This run uses the ASAP7 PDK with modified .lib files. The gates' delay, capacitance and power values were changed, so the results differ from those of the original ASAP7. The other PDK files (.lef, .gds, wire RC) are unchanged.

### src/rtl/hndshk_tx_scheduler.sv
// Source-side scheduler for one four-phase req/ack CDC channel shared by
// NUM_REQ requesters. Requesters are granted round-robin, the winner's word
// is registered onto cdc_data, and each transfer is bounded by an ack timeout
// whose occurrences are counted (saturating) in timeout_count.
module hndshk_tx_scheduler #(
  parameter int NUM_REQ = 4,
  parameter int DATA_W  = 32,
  parameter int TIMEOUT = 255,
  localparam int ID_W   = $clog2(NUM_REQ),
  localparam int TMR_W  = $clog2(TIMEOUT)
) (
  input  logic                      src_clk,
  input  logic                      src_reset_n,
  input  logic [NUM_REQ-1:0]        req_valid,
  input  logic [NUM_REQ*DATA_W-1:0] req_data,
  output logic [NUM_REQ-1:0]        req_ready,
  output logic                      cdc_req,
  output logic [DATA_W-1:0]         cdc_data,
  input  logic                      cdc_ack,
  output logic                      done_valid,
  output logic [ID_W-1:0]           done_id,
  output logic                      timeout_err,
  output logic [31:0]               timeout_count
);

  typedef enum logic [1:0] {
    S_IDLE   = 2'd0,
    S_REQ_HI = 2'd1,
    S_ACK_LO = 2'd2
  } state_e;

  state_e            state_q, state_d;
  logic [ID_W-1:0]   ptr_q, ptr_d;
  logic [ID_W-1:0]   id_q, id_d;
  logic [TMR_W-1:0]  timer_q, timer_d;
  logic              via_ack_q, via_ack_d;
  logic              cdc_req_d;
  logic [DATA_W-1:0] cdc_data_d;
  logic              done_valid_d;
  logic [ID_W-1:0]   done_id_d;
  logic              timeout_err_d;
  logic              timeout_hit;

  logic [1:0]        ack_sync;
  logic              ack_s;

  logic              win_found;
  logic [ID_W-1:0]   win_idx;
  logic [ID_W-1:0]   arb_cand;

  // Index arithmetic modulo NUM_REQ; off is always below NUM_REQ.
  function automatic logic [ID_W-1:0] wrap_add(input logic [ID_W-1:0] base,
                                               input int unsigned     off);
    int unsigned sum;
    sum = 32'(base) + off;
    if (sum >= NUM_REQ) sum = sum - NUM_REQ;
    return sum[ID_W-1:0];
  endfunction

  // Two-flop synchronizer for the asynchronous ack from the destination.
  // NOTE: every clocked block uses non-blocking (<=) so all flops sample the
  // pre-edge values; blocking here would collapse the two stages into one.
  always_ff @(posedge src_clk or negedge src_reset_n) begin
    if (!src_reset_n) ack_sync <= 2'b00;
    else              ack_sync <= {ack_sync[0], cdc_ack};
  end

  assign ack_s = ack_sync[1];

  // Round-robin search: walk from the highest offset down so the last hit,
  // which survives, is the first asserted requester at or after ptr_q.
  always_comb begin
    win_found = 1'b0;
    win_idx   = '0;
    arb_cand  = '0;
    for (int k = NUM_REQ - 1; k >= 0; k--) begin
      arb_cand = wrap_add(ptr_q, unsigned'(k));
      if (req_valid[arb_cand]) begin
        win_found = 1'b1;
        win_idx   = arb_cand;
      end
    end
  end

  // Next-state and output decode for the handshake FSM.
  // NOTE: every signal is given its hold/idle value before the case so no
  // path leaves one unassigned, which would otherwise infer a latch.
  always_comb begin
    state_d       = state_q;
    ptr_d         = ptr_q;
    id_d          = id_q;
    timer_d       = timer_q;
    via_ack_d     = via_ack_q;
    cdc_req_d     = cdc_req;
    cdc_data_d    = cdc_data;
    done_valid_d  = 1'b0;
    done_id_d     = done_id;
    timeout_err_d = 1'b0;
    timeout_hit   = 1'b0;
    req_ready     = '0;

    unique case (state_q)
      S_IDLE: begin
        // A spurious ack_s here is ignored; only REQ_HI looks at it.
        if (win_found) begin
          req_ready[win_idx] = 1'b1;
          cdc_data_d         = req_data[int'(win_idx) * DATA_W +: DATA_W];
          id_d               = win_idx;
          ptr_d              = wrap_add(win_idx, 1);
          cdc_req_d          = 1'b1;
          timer_d            = '0;
          state_d            = S_REQ_HI;
        end
      end

      S_REQ_HI: begin
        // Ack wins over a timeout expiring in the same cycle.
        if (ack_s) begin
          cdc_req_d = 1'b0;
          via_ack_d = 1'b1;
          timer_d   = '0;
          state_d   = S_ACK_LO;
        end else if (timer_q == TMR_W'(TIMEOUT - 1)) begin
          cdc_req_d     = 1'b0;
          via_ack_d     = 1'b0;
          timeout_err_d = 1'b1;
          timeout_hit   = 1'b1;
          done_id_d     = id_q;
          timer_d       = '0;
          state_d       = S_ACK_LO;
        end else begin
          timer_d = timer_q + 1'b1;
        end
      end

      S_ACK_LO: begin
        // No timeout here: the destination must release ack before reuse.
        if (!ack_s) begin
          state_d = S_IDLE;
          if (via_ack_q) begin
            done_valid_d = 1'b1;
            done_id_d    = id_q;
          end
        end
      end

      default: state_d = S_IDLE;
    endcase
  end

  // FSM state, arbitration pointer and registered channel/status outputs.
  always_ff @(posedge src_clk or negedge src_reset_n) begin
    if (!src_reset_n) begin
      state_q     <= S_IDLE;
      ptr_q       <= '0;
      id_q        <= '0;
      timer_q     <= '0;
      via_ack_q   <= 1'b0;
      cdc_req     <= 1'b0;
      cdc_data    <= '0;
      done_valid  <= 1'b0;
      done_id     <= '0;
      timeout_err <= 1'b0;
    end else begin
      state_q     <= state_d;
      ptr_q       <= ptr_d;
      id_q        <= id_d;
      timer_q     <= timer_d;
      via_ack_q   <= via_ack_d;
      cdc_req     <= cdc_req_d;
      cdc_data    <= cdc_data_d;
      done_valid  <= done_valid_d;
      done_id     <= done_id_d;
      timeout_err <= timeout_err_d;
    end
  end

  // Saturating timeout counter, advanced only when a transfer is aborted.
  always_ff @(posedge src_clk or negedge src_reset_n) begin
    if (!src_reset_n)
      timeout_count <= '0;
    else if (timeout_hit && (timeout_count != 32'hFFFF_FFFF))
      timeout_count <= timeout_count + 32'd1;
  end

endmodule

### config.mk
export PLATFORM = asap7
export DESIGN_NAME = hndshk_tx_scheduler
export DESIGN_NICKNAME = d
export VERILOG_FILES = /design/src/rtl/hndshk_tx_scheduler.sv
export SDC_FILE = /design/constraint.sdc
export NUM_CORES = 1
export LEC_CHECK = 0
export BC_NLDM_LIB_FILES = /design/modified/asap7sc7p5t_AO_RVT_FF_nldm_211120.lib /design/modified/asap7sc7p5t_INVBUF_RVT_FF_nldm_220122.lib /design/modified/asap7sc7p5t_OA_RVT_FF_nldm_211120.lib /design/modified/asap7sc7p5t_SIMPLE_RVT_FF_nldm_211120.lib /design/modified/asap7sc7p5t_SEQ_RVT_FF_nldm_220123.lib
export BUFFER_PORTS_ARGS = -buffer_cell BUFx2_ASAP7_75t_R
export CAP_MARGIN = 20
export CORE_MARGIN = 3
export CORE_UTILIZATION = 30
export CORNER = BC
export CTS_BUF_LIST = BUFx4_ASAP7_75t_R BUFx8_ASAP7_75t_R
export DETAILED_ROUTE_END_ITERATION = 6
export GPL_ROUTABILITY_DRIVEN = 0
export SYNTH_ARGS = -nofsm -noshare
export SYNTH_HDL_FRONTEND = slang
export SYNTH_SLANG_ARGS = --single-unit
### constraint.sdc
# times in ps, capacitances in fF
create_clock -name src_clk -period 760 [get_ports src_clk]
set_input_delay 38 -clock src_clk [delete_from_list [all_inputs] [get_ports src_clk]]
set_output_delay 38 -clock src_clk [all_outputs]
set_load 2 [all_outputs]
### asap7_excerpts/config.mk
# From asap7/config.mk (excerpt)
# The design's config.mk overrides what is set with ?=.
export DONT_USE_CELLS          = *x1p*_ASAP7* *xp*_ASAP7*
export DONT_USE_CELLS          += SDF* ICG*
export IO_PLACER_H             ?= M4
export IO_PLACER_V             ?= M5
export MIN_ROUTING_LAYER       ?= M2
export MIN_CLK_ROUTING_LAYER   ?= M4
export MAX_ROUTING_LAYER       ?= M7
### asap7_excerpts/tech.lef
# From asap7/lef/asap7_tech_1x_201209.lef (excerpt)
LAYER M1
  TYPE ROUTING ;
  DIRECTION VERTICAL ;
  PITCH 0.036 ;
  WIDTH 0.018 ;
END M1
LAYER M2
  TYPE ROUTING ;
  DIRECTION HORIZONTAL ;
  WIDTH 0.018 ;
  PITCH 0.045 0.036 ;
END M2
LAYER M3
  TYPE ROUTING ;
  DIRECTION VERTICAL ;
  PITCH 0.036 ;
  WIDTH 0.018 ;
END M3
LAYER M4
  TYPE ROUTING ;
  DIRECTION HORIZONTAL ;
  PITCH 0.048 ;
  WIDTH 0.024 ;
END M4
LAYER M5
  TYPE ROUTING ;
  DIRECTION VERTICAL ;
  PITCH 0.048 ;
  WIDTH 0.024 ;
END M5
LAYER M6
  TYPE ROUTING ;
  DIRECTION HORIZONTAL ;
  PITCH 0.064 ;
  WIDTH 0.032 ;
END M6
LAYER M7
  TYPE ROUTING ;
  DIRECTION VERTICAL ;
  PITCH 0.064 ;
  WIDTH 0.032 ;
  TYPE ROUTING ;
  DIRECTION VERTICAL ;
END M7
# From asap7/lef/asap7sc7p5t_28_R_1x_220121a.lef (excerpt)
SITE asap7sc7p5t
  CLASS CORE ;
  SIZE 0.054 BY 0.270 ;
END asap7sc7p5t
### asap7_excerpts/setRC.tcl
# From asap7/setRC.tcl (excerpt)
# kohm/um and fF/um, for estimates until the routed wires are extracted.
set_layer_rc -layer M2 -resistance 4.62311E-02 -capacitance 1.84542E-01
set_layer_rc -layer M3 -resistance 3.63251E-02 -capacitance 1.53955E-01
set_layer_rc -layer M4 -resistance 2.03083E-02 -capacitance 1.89434E-01
set_layer_rc -layer M5 -resistance 1.93005E-02 -capacitance 1.71593E-01
set_layer_rc -layer M6 -resistance 1.18619E-02 -capacitance 1.76146E-01
set_layer_rc -layer M7 -resistance 1.25311E-02 -capacitance 1.47030E-01
set_wire_rc -signal -resistance 3.23151E-02 -capacitance 1.73323E-01
set_wire_rc -clock -resistance 5.13971E-02 -capacitance 1.44549E-01
### asap7_excerpts/modified/cells.lib
/* Modified .lib (not the original ASAP7 values) */
/* An excerpt, not the whole library; the values are the modified ones that the flow read. Cells:
   for some kinds of gate, the type with the most total area after synthesis of run 1. Some cells of
   the worst setup path after synthesis of run 1 are included. Delay tables are given for some arcs
   of that path, cut to the rows and columns near its slews and loads. Of an arc's conditions, only
   those that set its delay on the path are kept. Further tables are examples, with their first few
   index points only. Units and nominal conditions, the same in each file, are given once.
   Everything else is left out. */
/* /design/modified/asap7sc7p5t_AO_RVT_FF_nldm_211120.lib (modified) */
library (asap7sc7p5t_AO_RVT_FF_nldm_211120) {
  delay_model : table_lookup;
  capacitive_load_unit (1,ff);
  leakage_power_unit : "1pW";
  time_unit : "1ps";
  voltage_unit : "1V";
  nom_voltage : 0.77;
  lu_table_template (delay_template_7x7_x1) {
    variable_1 : input_net_transition;
    variable_2 : total_output_net_capacitance;
  }
  cell (AO21x1_ASAP7_75t_R) {
    area : 0.08748;
    leakage_power () {
      value : 89.3965;
    }
    pin (Y) {
      direction : output;
      function : "(A1 * A2) + (B)";
      max_capacitance : 46.08;
      timing () {
        related_pin : "B";
        timing_sense : positive_unate;
        timing_type : combinational;
        when : "(!A1 * A2)";
        cell_fall (delay_template_7x7_x1) {
          index_1 ("10, 20");
          index_2 ("0.72, 1.44, 2.88, 5.76");
          values ( \
            "24.3121, 27.611, 33.3206, 43.7829", \
            "27.4658, 30.7975, 36.5415, 47.0089" \
          );
        }
      }
    }
    pin (A1) {
      direction : input;
      capacitance : 0.675809;
    }
    pin (A2) {
      direction : input;
      capacitance : 0.691249;
    }
    pin (B) {
      direction : input;
      capacitance : 0.691565;
    }
  }
}
/* /design/modified/asap7sc7p5t_INVBUF_RVT_FF_nldm_220122.lib (modified) */
library (asap7sc7p5t_INVBUF_RVT_FF_nldm_211120) {
  lu_table_template (delay_template_7x7_x1) {
    variable_1 : input_net_transition;
    variable_2 : total_output_net_capacitance;
  }
  cell (BUFx2_ASAP7_75t_R) {
    area : 0.0729;
    leakage_power () {
      value : 63.4944;
    }
    pin (Y) {
      direction : output;
      function : "A";
      max_capacitance : 92.16;
    }
    pin (A) {
      direction : input;
      capacitance : 0.703991;
    }
  }
  cell (BUFx6f_ASAP7_75t_R) {
    area : 0.1458;
    pin (Y) {
      direction : output;
      function : "A";
      max_capacitance : 184.32;
      timing () {
        related_pin : "A";
        timing_sense : positive_unate;
        timing_type : combinational;
        cell_fall (delay_template_7x7_x1) {
          index_1 ("20, 40");
          index_2 ("5.76, 11.52");
          values ( \
            "34.9035, 40.1344", \
            "43.5987, 49.0722" \
          );
        }
      }
    }
    pin (A) {
      direction : input;
      capacitance : 1.62646;
    }
  }
  cell (INVx1_ASAP7_75t_R) {
    area : 0.04374;
    leakage_power () {
      value : 27.3976;
    }
    pin (Y) {
      direction : output;
      function : "!A";
      max_capacitance : 46.08;
      timing () {
        related_pin : "A";
        timing_sense : negative_unate;
        timing_type : combinational;
        cell_rise (delay_template_7x7_x1) {
          index_1 ("5, 10");
          index_2 ("0.72, 1.44, 2.88");
          values ( \
            "6.53804, 9.02404, 13.892", \
            "8.3986, 11.141, 15.987" \
          );
        }
      }
    }
    pin (A) {
      direction : input;
      capacitance : 0.738413;
    }
  }
}
/* /design/modified/asap7sc7p5t_OA_RVT_FF_nldm_211120.lib (modified) */
library (asap7sc7p5t_OA_RVT_FF_nldm_211120) {
  lu_table_template (delay_template_7x7_x1) {
    variable_1 : input_net_transition;
    variable_2 : total_output_net_capacitance;
  }
  cell (OA211x2_ASAP7_75t_R) {
    area : 0.11664;
    leakage_power () {
      value : 75.8103;
    }
    pin (Y) {
      direction : output;
      function : "(A1 * B * C) + (A2 * B * C)";
      max_capacitance : 92.16;
      timing () {
        related_pin : "A2";
        timing_sense : positive_unate;
        timing_type : combinational;
        cell_fall (delay_template_7x7_x1) {
          index_1 ("5, 10, 20");
          index_2 ("1.44, 2.88, 5.76");
          values ( \
            "23.375, 26.3121, 31.085", \
            "24.7354, 27.6608, 32.4401", \
            "27.9475, 30.8733, 35.6001" \
          );
        }
      }
    }
    pin (A1) {
      direction : input;
      capacitance : 0.535754;
    }
    pin (A2) {
      direction : input;
      capacitance : 0.564715;
    }
    pin (B) {
      direction : input;
      capacitance : 0.432647;
    }
    pin (C) {
      direction : input;
      capacitance : 0.442788;
    }
  }
}
/* /design/modified/asap7sc7p5t_SIMPLE_RVT_FF_nldm_211120.lib (modified) */
library (asap7sc7p5t_SIMPLE_RVT_FF_nldm_250407) {
  lu_table_template (delay_template_7x7) {
    variable_1 : input_net_transition;
    variable_2 : total_output_net_capacitance;
  }
  power_lut_template (power_template_7x7) {
    variable_1 : input_transition_time;
    variable_2 : total_output_net_capacitance;
  }
  cell (AND2x2_ASAP7_75t_R) {
    area : 0.08748;
    cell_leakage_power : 110.581;
    leakage_power () {
      value : 110.581;
    }
    pin (Y) {
      direction : output;
      function : "(A * B)";
      max_capacitance : 92.16;
      timing () {
        related_pin : "B";
        timing_sense : positive_unate;
        timing_type : combinational;
        cell_fall (delay_template_7x7) {
          index_1 ("5, 10, 20, 40");
          index_2 ("1.44, 2.88");
          values ( \
            "25.9087, 30.081", \
            "28.963, 33.1357", \
            "34.9115, 39.0557", \
            "43.8581, 48.2644" \
          );
        }
      }
      internal_power () {
        related_pin : "B";
        rise_power (power_template_7x7) {
          index_1 ("5, 10");
          index_2 ("1.44, 2.88, 5.76");
          values ( \
            "0.352259, 0.364022, 0.375345", \
            "0.346933, 0.357215, 0.369683" \
          );
        }
      }
    }
    pin (A) {
      direction : input;
      capacitance : 0.650356;
    }
    pin (B) {
      direction : input;
      capacitance : 0.663563;
    }
  }
  cell (NAND2x1_ASAP7_75t_R) {
    area : 0.08748;
    cell_leakage_power : 78.8646;
    leakage_power () {
      value : 78.8646;
    }
    pin (Y) {
      direction : output;
      function : "(!A) + (!B)";
      max_capacitance : 46.08;
      timing () {
        related_pin : "A";
        timing_sense : negative_unate;
        timing_type : combinational;
        cell_rise (delay_template_7x7) {
          index_1 ("5, 10, 20");
          index_2 ("0.72, 1.44");
          values ( \
            "10.6243, 13.3674", \
            "12.8698, 15.6292", \
            "16.8432, 20.1265" \
          );
        }
      }
    }
    pin (A) {
      direction : input;
      capacitance : 1.30557;
    }
    pin (B) {
      direction : input;
      capacitance : 1.30747;
    }
  }
  cell (NOR2x1_ASAP7_75t_R) {
    area : 0.08748;
    cell_leakage_power : 70.1855;
    leakage_power () {
      value : 70.1855;
    }
    pin (Y) {
      direction : output;
      function : "(!A * !B)";
      max_capacitance : 46.08;
      timing () {
        related_pin : "A";
        timing_sense : negative_unate;
        timing_type : combinational;
        cell_rise (delay_template_7x7) {
          index_1 ("5, 10, 20");
          index_2 ("0.72, 1.44");
          values ( \
            "12.8365, 16.4104", \
            "15.1422, 18.8302", \
            "18.1127, 22.5098" \
          );
        }
      }
    }
    pin (A) {
      direction : input;
      capacitance : 1.52522;
    }
    pin (B) {
      direction : input;
      capacitance : 1.54587;
    }
  }
  cell (OR3x1_ASAP7_75t_R) {
    area : 0.08748;
    cell_leakage_power : 72.8067;
    leakage_power () {
      value : 72.8067;
    }
    pin (Y) {
      direction : output;
      function : "(A) + (B) + (C)";
      max_capacitance : 46.08;
      timing () {
        related_pin : "A";
        timing_sense : positive_unate;
        timing_type : combinational;
        cell_rise (delay_template_7x7) {
          index_1 ("5, 10, 20");
          index_2 ("0.72, 1.44");
          values ( \
            "11.0839, 13.3934", \
            "12.6453, 14.9577", \
            "14.7781, 17.1237" \
          );
        }
      }
      internal_power () {
        related_pin : "C";
        rise_power (power_template_7x7) {
          index_1 ("5, 10");
          index_2 ("0.72, 1.44, 2.88");
          values ( \
            "0.199676, 0.20621, 0.211573", \
            "0.194705, 0.199901, 0.206055" \
          );
        }
      }
    }
    pin (A) {
      direction : input;
      capacitance : 0.83673;
    }
    pin (B) {
      direction : input;
      capacitance : 0.784879;
    }
    pin (C) {
      direction : input;
      capacitance : 0.827223;
    }
  }
  cell (TIEHIx1_ASAP7_75t_R) {
    area : 0.04374;
    cell_leakage_power : 0.882143;
    leakage_power () {
      value : 0.882143;
    }
    pin (H) {
      direction : output;
      function : "1";
    }
  }
  cell (XNOR2x2_ASAP7_75t_R) {
    area : 0.16038;
    cell_leakage_power : 196.044;
    leakage_power () {
      value : 196.044;
    }
    pin (Y) {
      direction : output;
      function : "(A * B) + (!A * !B)";
      max_capacitance : 92.16;
      timing () {
        related_pin : "A";
        timing_sense : non_unate;
        timing_type : combinational;
        cell_rise (delay_template_7x7) {
          index_1 ("5, 10, 20");
          index_2 ("1.44, 2.88, 5.76");
          values ( \
            "38.5677, 42.785, 50.3567", \
            "40.7167, 44.9441, 52.5082", \
            "44.478, 48.7, 56.2836" \
          );
        }
      }
    }
    pin (A) {
      direction : input;
      capacitance : 1.34198;
    }
    pin (B) {
      direction : input;
      capacitance : 1.25778;
    }
  }
}
/* /design/modified/asap7sc7p5t_SEQ_RVT_FF_nldm_220123.lib (modified) */
library (asap7sc7p5t_SEQ_RVT_FF_nldm_220123) {
  lu_table_template (delay_template_7x7) {
    variable_1 : input_net_transition;
    variable_2 : total_output_net_capacitance;
  }
  power_lut_template (passive_power_template_7x1) {
    variable_1 : input_transition_time;
  }
  cell (DFFASRHQNx1_ASAP7_75t_R) {
    area : 0.37908;
    leakage_power () {
      value : 196.391;
    }
    pin (QN) {
      direction : output;
      function : "IQN";
      max_capacitance : 46.08;
      timing () {
        related_pin : "CLK";
        timing_sense : non_unate;
        timing_type : rising_edge;
        cell_fall (delay_template_7x7) {
          index_1 ("5, 10");
          index_2 ("2.88, 5.76");
          values ( \
            "73.8754, 89.096", \
            "76.3053, 91.5213" \
          );
        }
      }
    }
    pin (CLK) {
      direction : input;
      capacitance : 0.553467;
      internal_power () {
        when : "(!D * !RESETN * !SETN * !QN)";
        rise_power (passive_power_template_7x1) {
          index_1 ("5, 10");
          values ( \
            "0.20739, 0.204389" \
          );
        }
      }
    }
    pin (D) {
      direction : input;
      capacitance : 0.685772;
    }
    pin (RESETN) {
      direction : input;
      capacitance : 0.8832;
    }
    pin (SETN) {
      direction : input;
      capacitance : 1.28091;
    }
    ff (IQN,IQNN) {
      clear : "!SETN";
      clocked_on : "CLK";
      next_state : "!D";
      preset : "!RESETN";
    }
  }
}
# results with the modified .lib
# == After elaboration in Yosys (flattened, before gate mapping) ==
# Index checks and enable logic that the tools add are counted.
# word_totals
register_bits,86
output_inout_bits,73
wordCells,107
# classes
n_addsub,11
magnitude_cmp,11
eq_ne,10
shifts,1
muxes,50
n_reduce_logical,12
# ops
operator,n
indexed part select 128 x 8 -> 32 bit,1
2-to-1 mux 2 bit,17
adder 32 x 1 -> 32 bit (second input constant),1
inequality test 32 bit (second input constant),1
2-to-1 mux 8 bit,3
2-to-1 mux 1 bit,19
case mux 8 bit (2 select lines),1
less-than comparator 2 x 3 -> 1 bit (second input constant),5
greater-or-equal comparator 3 bit (second input constant),4
inequality test 2 bit (second input constant),5
subtractor 2 x 1 -> 2 bit (second input constant),5
adder 8 x 1 -> 8 bit (second input constant),1
binary-select mux 1 bit (select 2 bit),4
equality test 8 bit (second input constant),1
2-to-1 mux 4 bit,2
adder 2 x 1 -> 3 bit (second input constant),2
adder 2 x 2 -> 3 bit (second input constant),2
case mux 2 bit (3 select lines),1
AND reduction 2 bit,3
AND reduction 3 bit,2
nonzero test 2 bit,3
AND reduction 5 bit,1
case mux 2 bit (2 select lines),1
greater-or-equal comparator 2 x 3 -> 1 bit (second input constant),1
other kinds (8),9

# == Depth between registers and ports, before layout ==
# Gate-level depths: netlist of run 1.
# depth
word_depth,15
mapped_depth,8
depth_no_buf,6

# == Worst setup path before layout of run 1 ==
# OpenSTA, ideal clock, no wires.
# synth_path
path_type,register to register
from,reg ptr_q[1]
to,reg cdc_data[19]
setup_ps,9.7
arrival_time_ps,375.6
slack_ps,374.8
path_stages_with_launch,9
period_less_slack_ps,385.2
path_cell_list,DFFASRHQNx1 > AND2x2 > AO21x1 > AO221x2 > BUFx6f > BUFx6f > AND2x2 > AO21x1 > OA211x2
# synth_between
elab_chain_cells,10
elab_cells_between_ends,33
cone_classes,add/sub (7); order compare (4); shift (1); mux (20); reduce/logical (1)
# synth_rtl
element,line_no,rtl
from (decl),33,"logic [ID_W-1:0] ptr_q, ptr_d;"
from (signal assigned),166,ptr_q <= ptr_d;
adder 2 x 2 -> 3 bit,55,sum = 32'(base) + off;
greater-or-equal comparator 3 bit or subtractor 2 x 1 -> 2 bit (tied branches),56,if (sum >= NUM_REQ) sum = sum - NUM_REQ;
2-to-1 mux 2 bit,56,
binary-select mux 1 bit (select 2 bit),78,if (req_valid[arb_cand]) begin
2-to-1 mux 1 bit (not written as such),78,
2-to-1 mux 2 bit or 2-to-1 mux 1 bit (tied branches) (4 in series),78,
indexed part select 128 x 8 -> 32 bit or AND reduction 2 bit (tied branches),--,
to (signal assigned),171,cdc_data <= cdc_data_d;
to (decl),18,"output logic [DATA_W-1:0] cdc_data,"
# Parallel ways exist; a longest one is shown, timed or not. The select of a mux whose other input is x is not followed.
# A chain may end at the register's enable or synchronous reset.

# == Worst setup path in the final report of run 1 ==
# layout_path
from,reg ptr_q[1]
to,reg cdc_data[20]
# The elaborated chain is that of the path after synthesis.

# == Use of the excerpt's cells after synthesis of run 1 ==
# synth_cell_usage
lib_cell,n,area_um2
DFFASRHQNx1,86,32.601
AND2x2,104,9.098
OR3x1,57,4.986
OA211x2,33,3.849
AO21x1,41,3.587
INVx1,82,3.587
NAND2x1,36,3.149
XNOR2x2,18,2.887
BUFx2,19,1.385
NOR2x1,11,0.962
BUFx6f,4,0.583
TIEHIx1,1,0.044
other types (21),84,9.973
all cells,576,76.691

# == Worst setup path after synthesis of run 1, arc by arc ==
# OpenSTA, ideal clock, no wires.
# synth_path_start
path_type,register to register
launch_clk_at_ps,0.0
# synth_path_arcs
lib_cell,pins,edges,in_slew_ps,load_cap_fF,cell_delay_ps
DFFASRHQNx1,CLK to QN,rise to fall,0.0,5.60,85.8
AND2x2,A to Y,fall to fall,62.7,0.69,52.2
AO21x1,B to Y,fall to fall,14.0,1.55,29.3
AO221x2,A2 to Y,fall to fall,17.2,3.73,48.9
BUFx6f,A to Y,fall to fall,25.3,11.06,42.1
BUFx6f,A to Y,fall to fall,25.6,6.64,38.1
AND2x2,B to Y,fall to fall,18.6,0.69,31.9
AO21x1,B to Y,fall to fall,10.4,0.56,23.7
OA211x2,A2 to Y,fall to fall,11.0,0.68,23.5
# synth_capture
arrival_time_ps,375.6
t_required_ps,750.3
slack_ps,374.8

# results with the modified .lib
==> results of run 1 <==
[flip-flops by register name (all words and copies together) (netlist names)]
| name | cells |
|---|---|
| ptr_q | 2 |
| cdc_req | 1 |
| timer_q | 8 |
| ack_sync | 2 |
| timeout_count | 32 |
| timeout_err | 1 |
| id_q | 2 |
| done_valid | 1 |
| cdc_data | 32 |
| via_ack_q | 1 |
| state_q | 2 |
| done_id | 2 |
[cell families after synthesis]
group           count (synthesis)  share of synthesized area [%]
compound gates                 96                           13.3
simple gates                  258                           30.8
buf+inv                       110                           8.08
flops                          86                           42.5
other cells                     1                         0.0570
xor+xnor                       25                           5.30
[cell usage after synthesis]
cell type    number  area (um2)
OR2x2             4       0.350
OR5x1             6       0.700
XNOR2x1           4       0.700
NOR2x1           11       0.962
OAI21x1           9        1.05
BUFx3             3       0.262
BUFx2            19        1.39
BUFx4f            1       0.117
OA21x2            5       0.510
NOR2x2            1       0.146
OA211x2          33        3.85
AND3x2            1       0.102
NAND3x1           1       0.160
AOI221x1          1       0.204
AOI211x1          2       0.350
BUFx12f           1       0.262
XNOR2x2          18        2.89
AOI21x1           4       0.467
AO221x2           1       0.160
DFFASRHQNx1      86        32.6
XOR2x2            3       0.481
BUFx6f            4       0.583
AND3x1           10       0.875
NOR3x2            1       0.292
OR4x1            23        2.35
AND2x2          104        9.10
TIEHIx1           1      0.0437
NOR3x1            2       0.321
INVx1            82        3.59
AND5x1            1       0.117
NAND2x1          36        3.15
AO21x1           41        3.59
OR3x1            57        4.99
[metrics by stage]
step | hold slack, ps | setup WS, ps | power [mW] | util [%] | area (um2)
4_1_cts | 1.38 | 168 | 0.744 | 43.2 | 108
2_1_floorplan | 11.3 | 375 | 0.477 | - | 80.4
5_1_grt | 1.56 | 138 | 0.774 | 43.3 | 108
3_3_place_gp | 44.8 | 204 | 0.566 | 38.8 | 96.8
6_report | 7.31 | 156 | 0.737 | 43.3 | 108
3_5_place_dp | 44.8 | 203 | 0.567 | 38.8 | 96.8
[report_power, final]
part | switching [mW] | internal (mW)
clock network | 0.0631 | 0.0287
registers | 0.0458 | 0.126
logic | 0.241 | 0.232
total | 0.349 | 0.387
[how the worst max path moves through the flow]
| stage | from | end | slack (ps) | cells after the start |
|---|---|---|---|---|
| after global routing | ptr_q[1] | cdc_data[23] | 138 | 8 |
| after detailed placement | ptr_q[1] | cdc_data[19] | 203 | 7 |
| after global placement | ptr_q[1] | cdc_data[21] | 204 | 7 |
| after CTS | ptr_q[1] | cdc_data[19] | 168 | 8 |
| final | ptr_q[1] | cdc_data[20] | 156 | 8 |
| after floorplan | ptr_q[1] | cdc_data[19] | 375 | 8 |
[layer usage]
metal | global-route usage, % | vias up | part of all wire (%)
M1 | - | 2625 | -
M2 | 10.5 | 3467 | 32
M3 | 9.37 | 409 | 39
M4 | 6.96 | 74 | 24
M5 | 2.10 | 2 | 4.7
M6 | 0 | 0 | 0.042
M7 | 0 | - | 0
[layout make-up]
class                           instances  area share [%]
Clock buffer                            9           0.851
Clock inverter                          5           0.311
Inverter                               82            3.32
Multi-Input combinational cell        379            35.2
Sequential cell                        86            30.2
Tap cell                              116            3.13
Tie cell                               86            3.49
Timing Repair Buffer                  345            23.5
[worst max-delay path, stage by stage, from the launching register on]
cell	delay, ps
DFFASRHQNx1	104
AND2x2	40
AO21x1	24
AOI221x1	116
BUFx3	138
AND2x2	74
OR3x1	24
OA211x2	27
BUFx2	29
==> qor.txt, run 1 <==
Post-CTS Setup Repair Bufs = 0
Most common cell after layout, fill and taps aside = BUFx2
Iteration-0 DRC Markers = 115
# IOs = 208
Number of fill cells = 1,320
Reg clk slew, reported paths = 40 ps
Clock tree from TritonCTS = done
Wire length on M4 = 572 um
Die outline area = 483 um2
FF-to-FF path depth = 8
Nature of the critical path endpoint = flip-flop
Most frequent cells in the layout = 339 x BUFx2, 104 x AND2x2, 86 x DFFASRHQNx1, 86 x TIEHIx1, 82 x INVx1
Leakage dissipation = 55.3 nW
Worst hold path endpoint = ack_sync[0]
Worst Path Max Fanout = 50
Rel. slew slack = 22.7%
Largest net degree at the start of global routing = 51
Grt total ovfl = 0
Vias in the first global route = 6,192
TritonCTS sink count = 86
Antenna Violating Nets Remaining = 0
DRC viols = 0
Via count = 6,577
HPWL Detailed = 1.86 mm
Number of diodes = 0
Number of port buffers = 207
Wire length of the first global-routing pass = 3.46 mm
Cell depth of the worst hold path = 4
Effective utilization at floorplan = 30.7%
Final WL = 2.35 mm
Power density over the cells = 6830 mW/mm2
Number of detailed-route iterations in the first pass = 4
Number of failing setup endpoints in the final timing report = 0
Max cap viols = 0
Period utilisation layout = 79.5%
Standard-cell row count = 58
CTS Root Buffer Type = BUFx4
Die boundary width = 22.0 um
Fraction of layout instances using a drive strength above 1 = 53.5%
Critical register-to-register path endpoint = cdc_data[20]
Area of combinational cells with multiple inputs = 38.0 um2
Sequential element share of the synthesized area = 42.5%
Nature of the critical path startpoint = flip-flop
Category of the most critical setup path = flip-flop to flip-flop
Setup TNS = 0 ps
Mean instance size in the synthesized netlist = 0.133 um2
M3 Wirelength = 910 um
Std-Cell Core Area = 249 um2
Endpoint required time on the critical path = 861 ps
Layout Cells excl Fill = 1,108
Sequential cell area = 32.6 um2
Classification of the worst-slack hold path = primary input to flip-flop
Net count of the finished layout = 1,124
Die Y = 22.0 um
H-tree depth reported by CTS = 3
Reg2Reg Setup Slack = 156 ps
Number of hold buffers added after cts = 133
Total clock buffers created by CTS = 9
Vias per cell = 5.94
Cell Count Post-Placement = 960
Max Clock Skew = 6.62 ps
Outcome = completed
Length of routed wiring on M2 = 757 um
Setup repair after global routing missed its margin = no
Cell area after technology mapping = 76.7 um2
Minimum period implied by the final worst setup slack = 604 ps
Max Clk Rate = 1650 MHz
Yosys cell types = 33
CTS Buffer Depth = 2
WL/cell = 2.12 um
Total global routing track utilization = 5.76%
#FFs+latches synth = 86
Worst-margin pin slew = 247 ps
Start point of the worst min-delay path = cdc_ack
Area grow syn2layout = 40.7%
YS warnings = 1
Max-slew violation count = 0
Launching point of the worst reg2reg path = ptr_q[1]
CP Data Arrival Time = 705 ps
Post-synthesis instance total = 576
Maximum ir drop on the vdd rail = 0.00218 V
Final Hold Fails = 0
Worst-Skew Late Latency = 103 ps
Note: power is estimated with default switching activity, not from simulation.
==> run 2: changes to the inputs <==
==> constraint.sdc (replaced) <==
# times in ps, capacitances in fF
create_clock -name src_clk -period 500 [get_ports src_clk]
set_input_delay 25 -clock src_clk [delete_from_list [all_inputs] [get_ports src_clk]]
set_output_delay 25 -clock src_clk [all_outputs]
set_load 2 [all_outputs]
# results with the modified .lib
==> run 2 against run 1 <==
Wire length grew 5.5%. Count of clock-buffer cells in the layout grew 1. Global-route usage grew 0.30 points. Die area is the same. Clock skew grew 0.56 ps. First-iteration DRC count shrank 11%. Worst hold slack gained 2.9 ps. Flip-flop and latch count is the same. Core utilization grew 0.98 points. Design area grew 2.3%. Power grew 56%. Largest power group unchanged. Highest routed layer is now M5.
==> qor.txt, run 2 (same netlist as run 1, synthesis figures left out) <==
Outcome = completed
TritonCTS sink count = 86 (unchanged)
Leakage dissipation = 57.1 nW (+3.3%)
Number of failing setup endpoints in the final timing report = 0 (unchanged)
Setup TNS = 0 ps (unchanged)
Standard-cell row count = 58 (unchanged)
Antenna Violating Nets Remaining = 0 (unchanged)
Final Hold Fails = 0 (unchanged)
Power density over the cells = 10,400 mW/mm2 (+53%)
Number of fill cells = 1,327 (+0.53%)
Total placed instance area = 97.4 um2 (+0.63%)
Period utilisation layout = 99.2% (+20 points)
Most common cell after layout, fill and taps aside = BUFx2
Rel. slew slack = 54.3% (+32 points)
Wire length on M4 = 591 um (+3.3%)
Maximum ir drop on the vdd rail = 0.00285 V (+31%)
Most frequent cells in the layout = 345 x BUFx2, 104 x AND2x2, 86 x DFFASRHQNx1, 86 x TIEHIx1, 82 x INVx1
Total global routing track utilization = 6.07% (+0.30 points)
Largest net degree at the start of global routing = 52 (+2.0%)
Setup repair after global routing missed its margin = no
Net count of the finished layout = 1,145 (+1.9%)
Part of the power in the clock network = 12.5% (about the same)
Number of detailed-route iterations in the first pass = 4 (unchanged)
Max-slew violation count = 0 (unchanged)
Switching Fraction = 47.6% (+0.12 points)
Vias per cell = 5.94 (about the same)
Endpoint required time on the critical path = 602 ps (-259 ps)
Launching point of the worst reg2reg path = ptr_q[1]
Effective utilization at floorplan = 30.7% (unchanged)
Classification of the worst-slack hold path = primary input to flip-flop
Area grow syn2layout = 43.9%
Startpoint of the worst setup timing path = ptr_q[1]
Nature of the critical path endpoint = flip-flop
Number of port buffers = 207 (unchanged)
Die boundary width = 22.0 um (unchanged)
CTS Buffer Depth = 2 (unchanged)
Delay of the slowest cell on the worst path = 107 ps (-31 ps)
Die outline area = 483 um2 (unchanged)
Die Y = 22.0 um (unchanged)
Grt total ovfl = 0 (unchanged)
Worst-margin pin slew = 146 ps (-101 ps)
Largest registers in the final layout = cdc_data (32), timeout_count (32), timer_q (8)
Number of diodes = 0 (unchanged)
Max cap viols = 0 (unchanged)
Nature of the critical path startpoint = flip-flop
# IOs = 208 (unchanged)
Worst path slowest cell = DFFASRHQNx1
CP Cell Sequence = AND2x2, AO21x1, AO221x2, BUFx4, AND2x2, AO21x1, BUFx2, OA211x2, BUFx2
Vias in the first global route = 6,417 (+3.6%)
Total power of the final layout = 1.15 mW (+56%)
Max Clock Skew = 7.17 ps (+0.558 ps)
Share of total power in sequential cells = 22.8% (-0.5 points)
Internal power consumption = 0.603 mW (+56%)
Total clock buffers created by CTS = 9 (unchanged)
Combinational share of power = 64.7% (+0.5 points)
CTS Root Buffer Type = BUFx4
Std-Cell Core Area = 249 um2 (unchanged)
Category of the most critical setup path = flip-flop to flip-flop
Worst slack on hold paths = 10.2 ps (+2.85 ps)
M3 Wirelength = 992 um (+9.0%)
Number of buffer and inverter stages on the critical path = 3 (+1)
Worst-Skew Late Latency = 105 ps (about the same)
DRC viols = 0 (unchanged)
Fraction of layout instances using a drive strength above 1 = 54.5% (+1.0 points)
Final Cell Area = 110 um2 (+2.3%)
Clock tree from TritonCTS = done
Iteration-0 DRC Markers = 102 (-11%)
Minimum period implied by the final worst setup slack = 496 ps (-108 ps)
Reg clk slew, reported paths = 39 ps (about the same)
Length of routed wiring on M2 = 793 um (+4.8%)
Kind of cell adding the most delay to the critical path = buffers and inverters
Max Clk Rate = 2020 MHz (+22%)
Start point of the worst min-delay path = req_data[70]
Via count = 6,707 (+2.0%)
HPWL Detailed = 1.88 mm (+1.1%)
CP Data Arrival Time = 598 ps (-107 ps)
H-tree depth reported by CTS = 3 (unchanged)
Worst Path Max Fanout = 33 (-34%)
WL/cell = 2.20 um (+3.5%)
Wire length of the first global-routing pass = 3.63 mm (+4.9%)
Sw power = 0.547 mW (+56%)
Final WL = 2.48 mm (+5.5%)
Final core occ = 44.2% (+0.98 points)
-- run 2: cell count changes in the layout (fill, tap and decap cells not counted), sizes merged --
cell	before	now
BUF	354	376
-- run 2: tightest hold or removal path, cell delays in order --
cell	delay, ps
BUFx2	20
AND2x2	28
AO21x1	20
BUFx2	26
OA211x2	23
-- run 2: final timing paths --
check                               end  slack, ps  depth (start not counted)
min in group asynchronous  cdc_data[19]         10                          4
min reg2reg                 ack_sync[1]         49                          1
max                        cdc_data[13]          4                          9
max in group asynchronous  cdc_data[16]        426                          4
max reg2reg                cdc_data[13]          4                          9
min                         cdc_data[6]         10                          5
-- run 2: cell type report --
class | count | area (um2) | share of cell area, %
Clock inverter | 5 | 0.321 | 0.291
Timing Repair Buffer | 366 | 27.5 | 24.9
Sequential cell | 86 | 32.6 | 29.5
Tap cell | 116 | 3.38 | 3.07
Tie cell | 86 | 3.76 | 3.41
Multi-Input combinational cell | 379 | 38.2 | 34.6
Clock buffer | 10 | 1.02 | 0.925
Inverter | 82 | 3.59 | 3.25
-- run 2: metal layers --
metal / share of wire (%) / global-route usage (%) / up-vias
M3: 40 / 10.2 / 425
M5: 4.3 / 1.85 / 0
M6: 0 / 0 / 0
M4: 24 / 7.04 / 73
M2: 32 / 11.2 / 3541
M1: - / - / 2668
M7: 0 / 0 / -
-- run 2: metrics by stage --
step	worst slack, ps	instances
3_3_place_gp	76.2	965
2_1_floorplan	115	661
5_1_grt	1.51	1130
6_report	4.15	1130
4_1_cts	7.05	1126
3_5_place_dp	71.9	965
-- run 2: repair_timing --
action                                  in CTS  in global routing
pin swaps                                    1                  2
endpoints found under the setup margin       4                  4
hold buffers                               141                  0
hold endpoints to repair                    86                  0
setup buffers                                2                  4
gates cloned                                 3                  0
-- run 2: power by group through the flow --
stage / Combinational [mW] / Sequential, mW / Clock [mW]
after global routing: 0.785 / 0.267 / 0.155
final: 0.744 / 0.262 / 0.144
after detailed placement: 0.599 / 0.266 / 0
after CTS: 0.738 / 0.262 / 0.148
after global placement: 0.597 / 0.265 / 0
after floorplan: 0.472 / 0.252 / 0
==> run 3: changes to the inputs <==
==> constraint.sdc (replaced) <==
# times in ps, capacitances in fF
create_clock -name src_clk -period 531 [get_ports src_clk]
set_input_delay 26.55 -clock src_clk [delete_from_list [all_inputs] [get_ports src_clk]]
set_output_delay 26.55 -clock src_clk [all_outputs]
set_load 2 [all_outputs]
# results with the modified .lib
==> run 3 against run 2 <==
Clock skew up 0.30 ps. Register-to-register slack better by 14 ps. Global-route usage down 0.096 points. Worst hold slack worse by 5.4 ps. Non-clock buffer count down 14. Largest cell class unchanged. Critical path depth down 3. Worst setup slack better by 11 ps. Count of clock-buffer cells in the layout up 3. Largest power group unchanged. Die area unchanged. Cell count down 1.2%. Sequential share of layout area up 0.30 points. Critical path type is now flip-flop to primary output.
==> qor.txt, run 3 (same netlist as run 1, synthesis figures left out) <==
DRC viols = 0 (unchanged)
Max Clk Rate = 1940 MHz
Setup TNS = 0 ps (unchanged)
Reg clk slew, reported paths = 40 ps (about the same)
Critical register-to-register path endpoint = cdc_data[7]
Largest net degree at the start of global routing = 54 (+3.8%)
Max Clock Skew = 7.47 ps (+0.300 ps)
Largest registers in the final layout = cdc_data (32), timeout_count (32), timer_q (8)
TritonCTS sink count = 86 (unchanged)
Number of diodes = 0 (unchanged)
Maximum ir drop on the vdd rail = 0.00267 V (-6.3%)
Effective utilization at floorplan = 30.7% (unchanged)
Period utilisation layout = 97.2%
Classification of the worst-slack hold path = primary input to asynchronous set/reset pin
Startpoint of the worst setup timing path = ptr_q[1]
Iteration-0 DRC Markers = 125 (+23%)
Endpoint required time on the critical path = 504 ps (-98 ps)
CTS Buffer Depth = 2 (unchanged)
Most common cell after layout, fill and taps aside = BUFx2
Vias per cell = 5.99 (+1.0%)
Outcome = completed
Area of combinational cells with multiple inputs = 38.2 um2 (about the same)
Standard-cell row count = 58 (unchanged)
Power density over the cells = 9900 mW/mm2 (-5.0%)
Nature of the critical path endpoint = primary output
Final core occ = 43.8% (-0.44 points)
Leakage dissipation = 56.3 nW (-1.4%)
Rel. slew slack = 43.0% (-11 points)
Area grow syn2layout = 42.5%
H-tree depth reported by CTS = 3 (unchanged)
Total global routing track utilization = 5.97% (-0.096 points)
Number of failing setup endpoints in the final timing report = 0 (unchanged)
Grt total ovfl = 0 (unchanged)
Number of fill cells = 1,340 (+0.98%)
Clock tree from TritonCTS = done
Nature of the critical path startpoint = flip-flop
Minimum period implied by the final worst setup slack = 516 ps
Die Y = 22.0 um (unchanged)
Die outline area = 483 um2 (unchanged)
Final Hold Fails = 0 (unchanged)
Number of port buffers = 207 (unchanged)
CTS Root Buffer Type = BUFx4
Net count of the finished layout = 1,132 (-1.1%)
FF-to-FF path depth = 9 (unchanged)
Final WL = 2.43 mm (-2.0%)
Std-Cell Core Area = 249 um2 (unchanged)
Total clock buffers created by CTS = 9 (unchanged)
Sequential cell area = 32.6 um2 (unchanged)
Most frequent cells in the layout = 343 x BUFx2, 104 x AND2x2, 86 x DFFASRHQNx1, 86 x TIEHIx1, 82 x INVx1
Via count = 6,690 (-0.25%)
Post-CTS Setup Repair Bufs = 0 (-2)
Antenna Violating Nets Remaining = 0 (unchanged)
Kind of cell adding the most delay to the critical path = simple AND/OR/NAND/NOR gates
Number of detailed-route iterations in the first pass = 4 (unchanged)
Die boundary width = 22.0 um (unchanged)
Number of buffer and inverter stages on the critical path = 2 (-1)
Worst-margin pin slew = 183 ps (+36.3 ps)
CP Data Arrival Time = 490 ps (-108 ps)
Delay of the slowest cell on the worst path = 104 ps (-2 ps)
HPWL Detailed = 1.89 mm (+0.78%)
Vias in the first global route = 6,311 (-1.7%)
# IOs = 208 (unchanged)
Reg2Reg Setup Slack = 18 ps (+14 ps)
Instance count on the critical path = 6 (-3)
Worst Path Max Fanout = 19 (-42%)
Fraction of layout instances using a drive strength above 1 = 53.8% (-0.74 points)
Launching point of the worst reg2reg path = ptr_q[1]
Max cap viols = 0 (unchanged)
Worst path slowest cell = DFFASRHQNx1
Wire length of the first global-routing pass = 3.58 mm (-1.4%)
Setup repair after global routing missed its margin = yes
Worst-Skew Late Latency = 104 ps (about the same)
Category of the most critical setup path = flip-flop to primary output
CP Cell Sequence = AND2x2, AO21x1, AOI221x1, BUFx4f, AND3x1, BUFx2
WL/cell = 2.18 um (-0.78%)
Max-slew violation count = 0 (unchanged)
==> run 3: worst reg2reg max path, stage delays in order (launching register included) <==
cell	delay (ps)
DFFASRHQNx1	104
AND2x2	55
AO21x1	35
AO221x2	83
BUFx2	81
AND2x2	46
AO21x1	26
BUFx2	29
OA211x2	24
BUFx2	28
==> run 3: repair_timing <==
| action | 4_1_cts | 5_1_grt |
|---|---|---|
| pin swaps | 0 | 0 |
| endpoints found under the hold margin | 88 | 0 |
| gates cloned | 2 | 0 |
| hold buffers | 137 | 0 |
| endpoints found under the setup margin | 2 | 4 |
==> run 3: per-stage QoR <==
step	instances	total power [mW]	hold WS (ps)	setup WS [ps]	instance area, um2
floorplan	661	0.683	-0.158	146	80.4
finish	1116	1.08	4.78	14.8	109
global route	1116	1.13	1.16	-3.49	109
CTS	1117	1.09	7.89	5.19	109
global placement	964	0.812	33.3	100	97.4
detailed placement	964	0.814	33.3	97.8	97.4
==> run 3: cell type report <==
class                           instances  area share (%)
Clock buffer                           13            1.41
Clock inverter                          1          0.0534
Inverter                               82            3.28
Multi-Input combinational cell        380            34.9
Sequential cell                        86            29.8
Tap cell                              116            3.10
Tie cell                               86            3.44
Timing Repair Buffer                  352            23.9
==> run 3: routing by layer <==
metal  GRT usage (%)  vias up  routed length, um
M7                 0        -                  0
M6                 0        0                  0
M5              1.98        0                107
M4              6.97       70                591
M3              9.61      431                933
M2              11.4     3541                801
M1                 -     2648                  -
==> run 3: power breakdown <==
group          switching [mW]  total [mW]  internal, mW  leakage [nW]
Sequential             0.0667       0.247         0.180          9.79
Clock                  0.0877       0.152        0.0643         0.916
Combinational           0.351       0.683         0.332          45.6
==> run 3: how the worst max path moves through the flow <==
| stage | slack, ps | end |
|---|---|---|
| 3_5_place_dp | 98 | cdc_data[21] |
| 4_1_cts | 5 | req_ready[3] |
| 6_report | 15 | req_ready[3] |
| 5_1_grt | -3 | req_ready[3] |
| 3_3_place_gp | 100 | cdc_data[21] |
| 2_1_floorplan | 146 | cdc_data[19] |
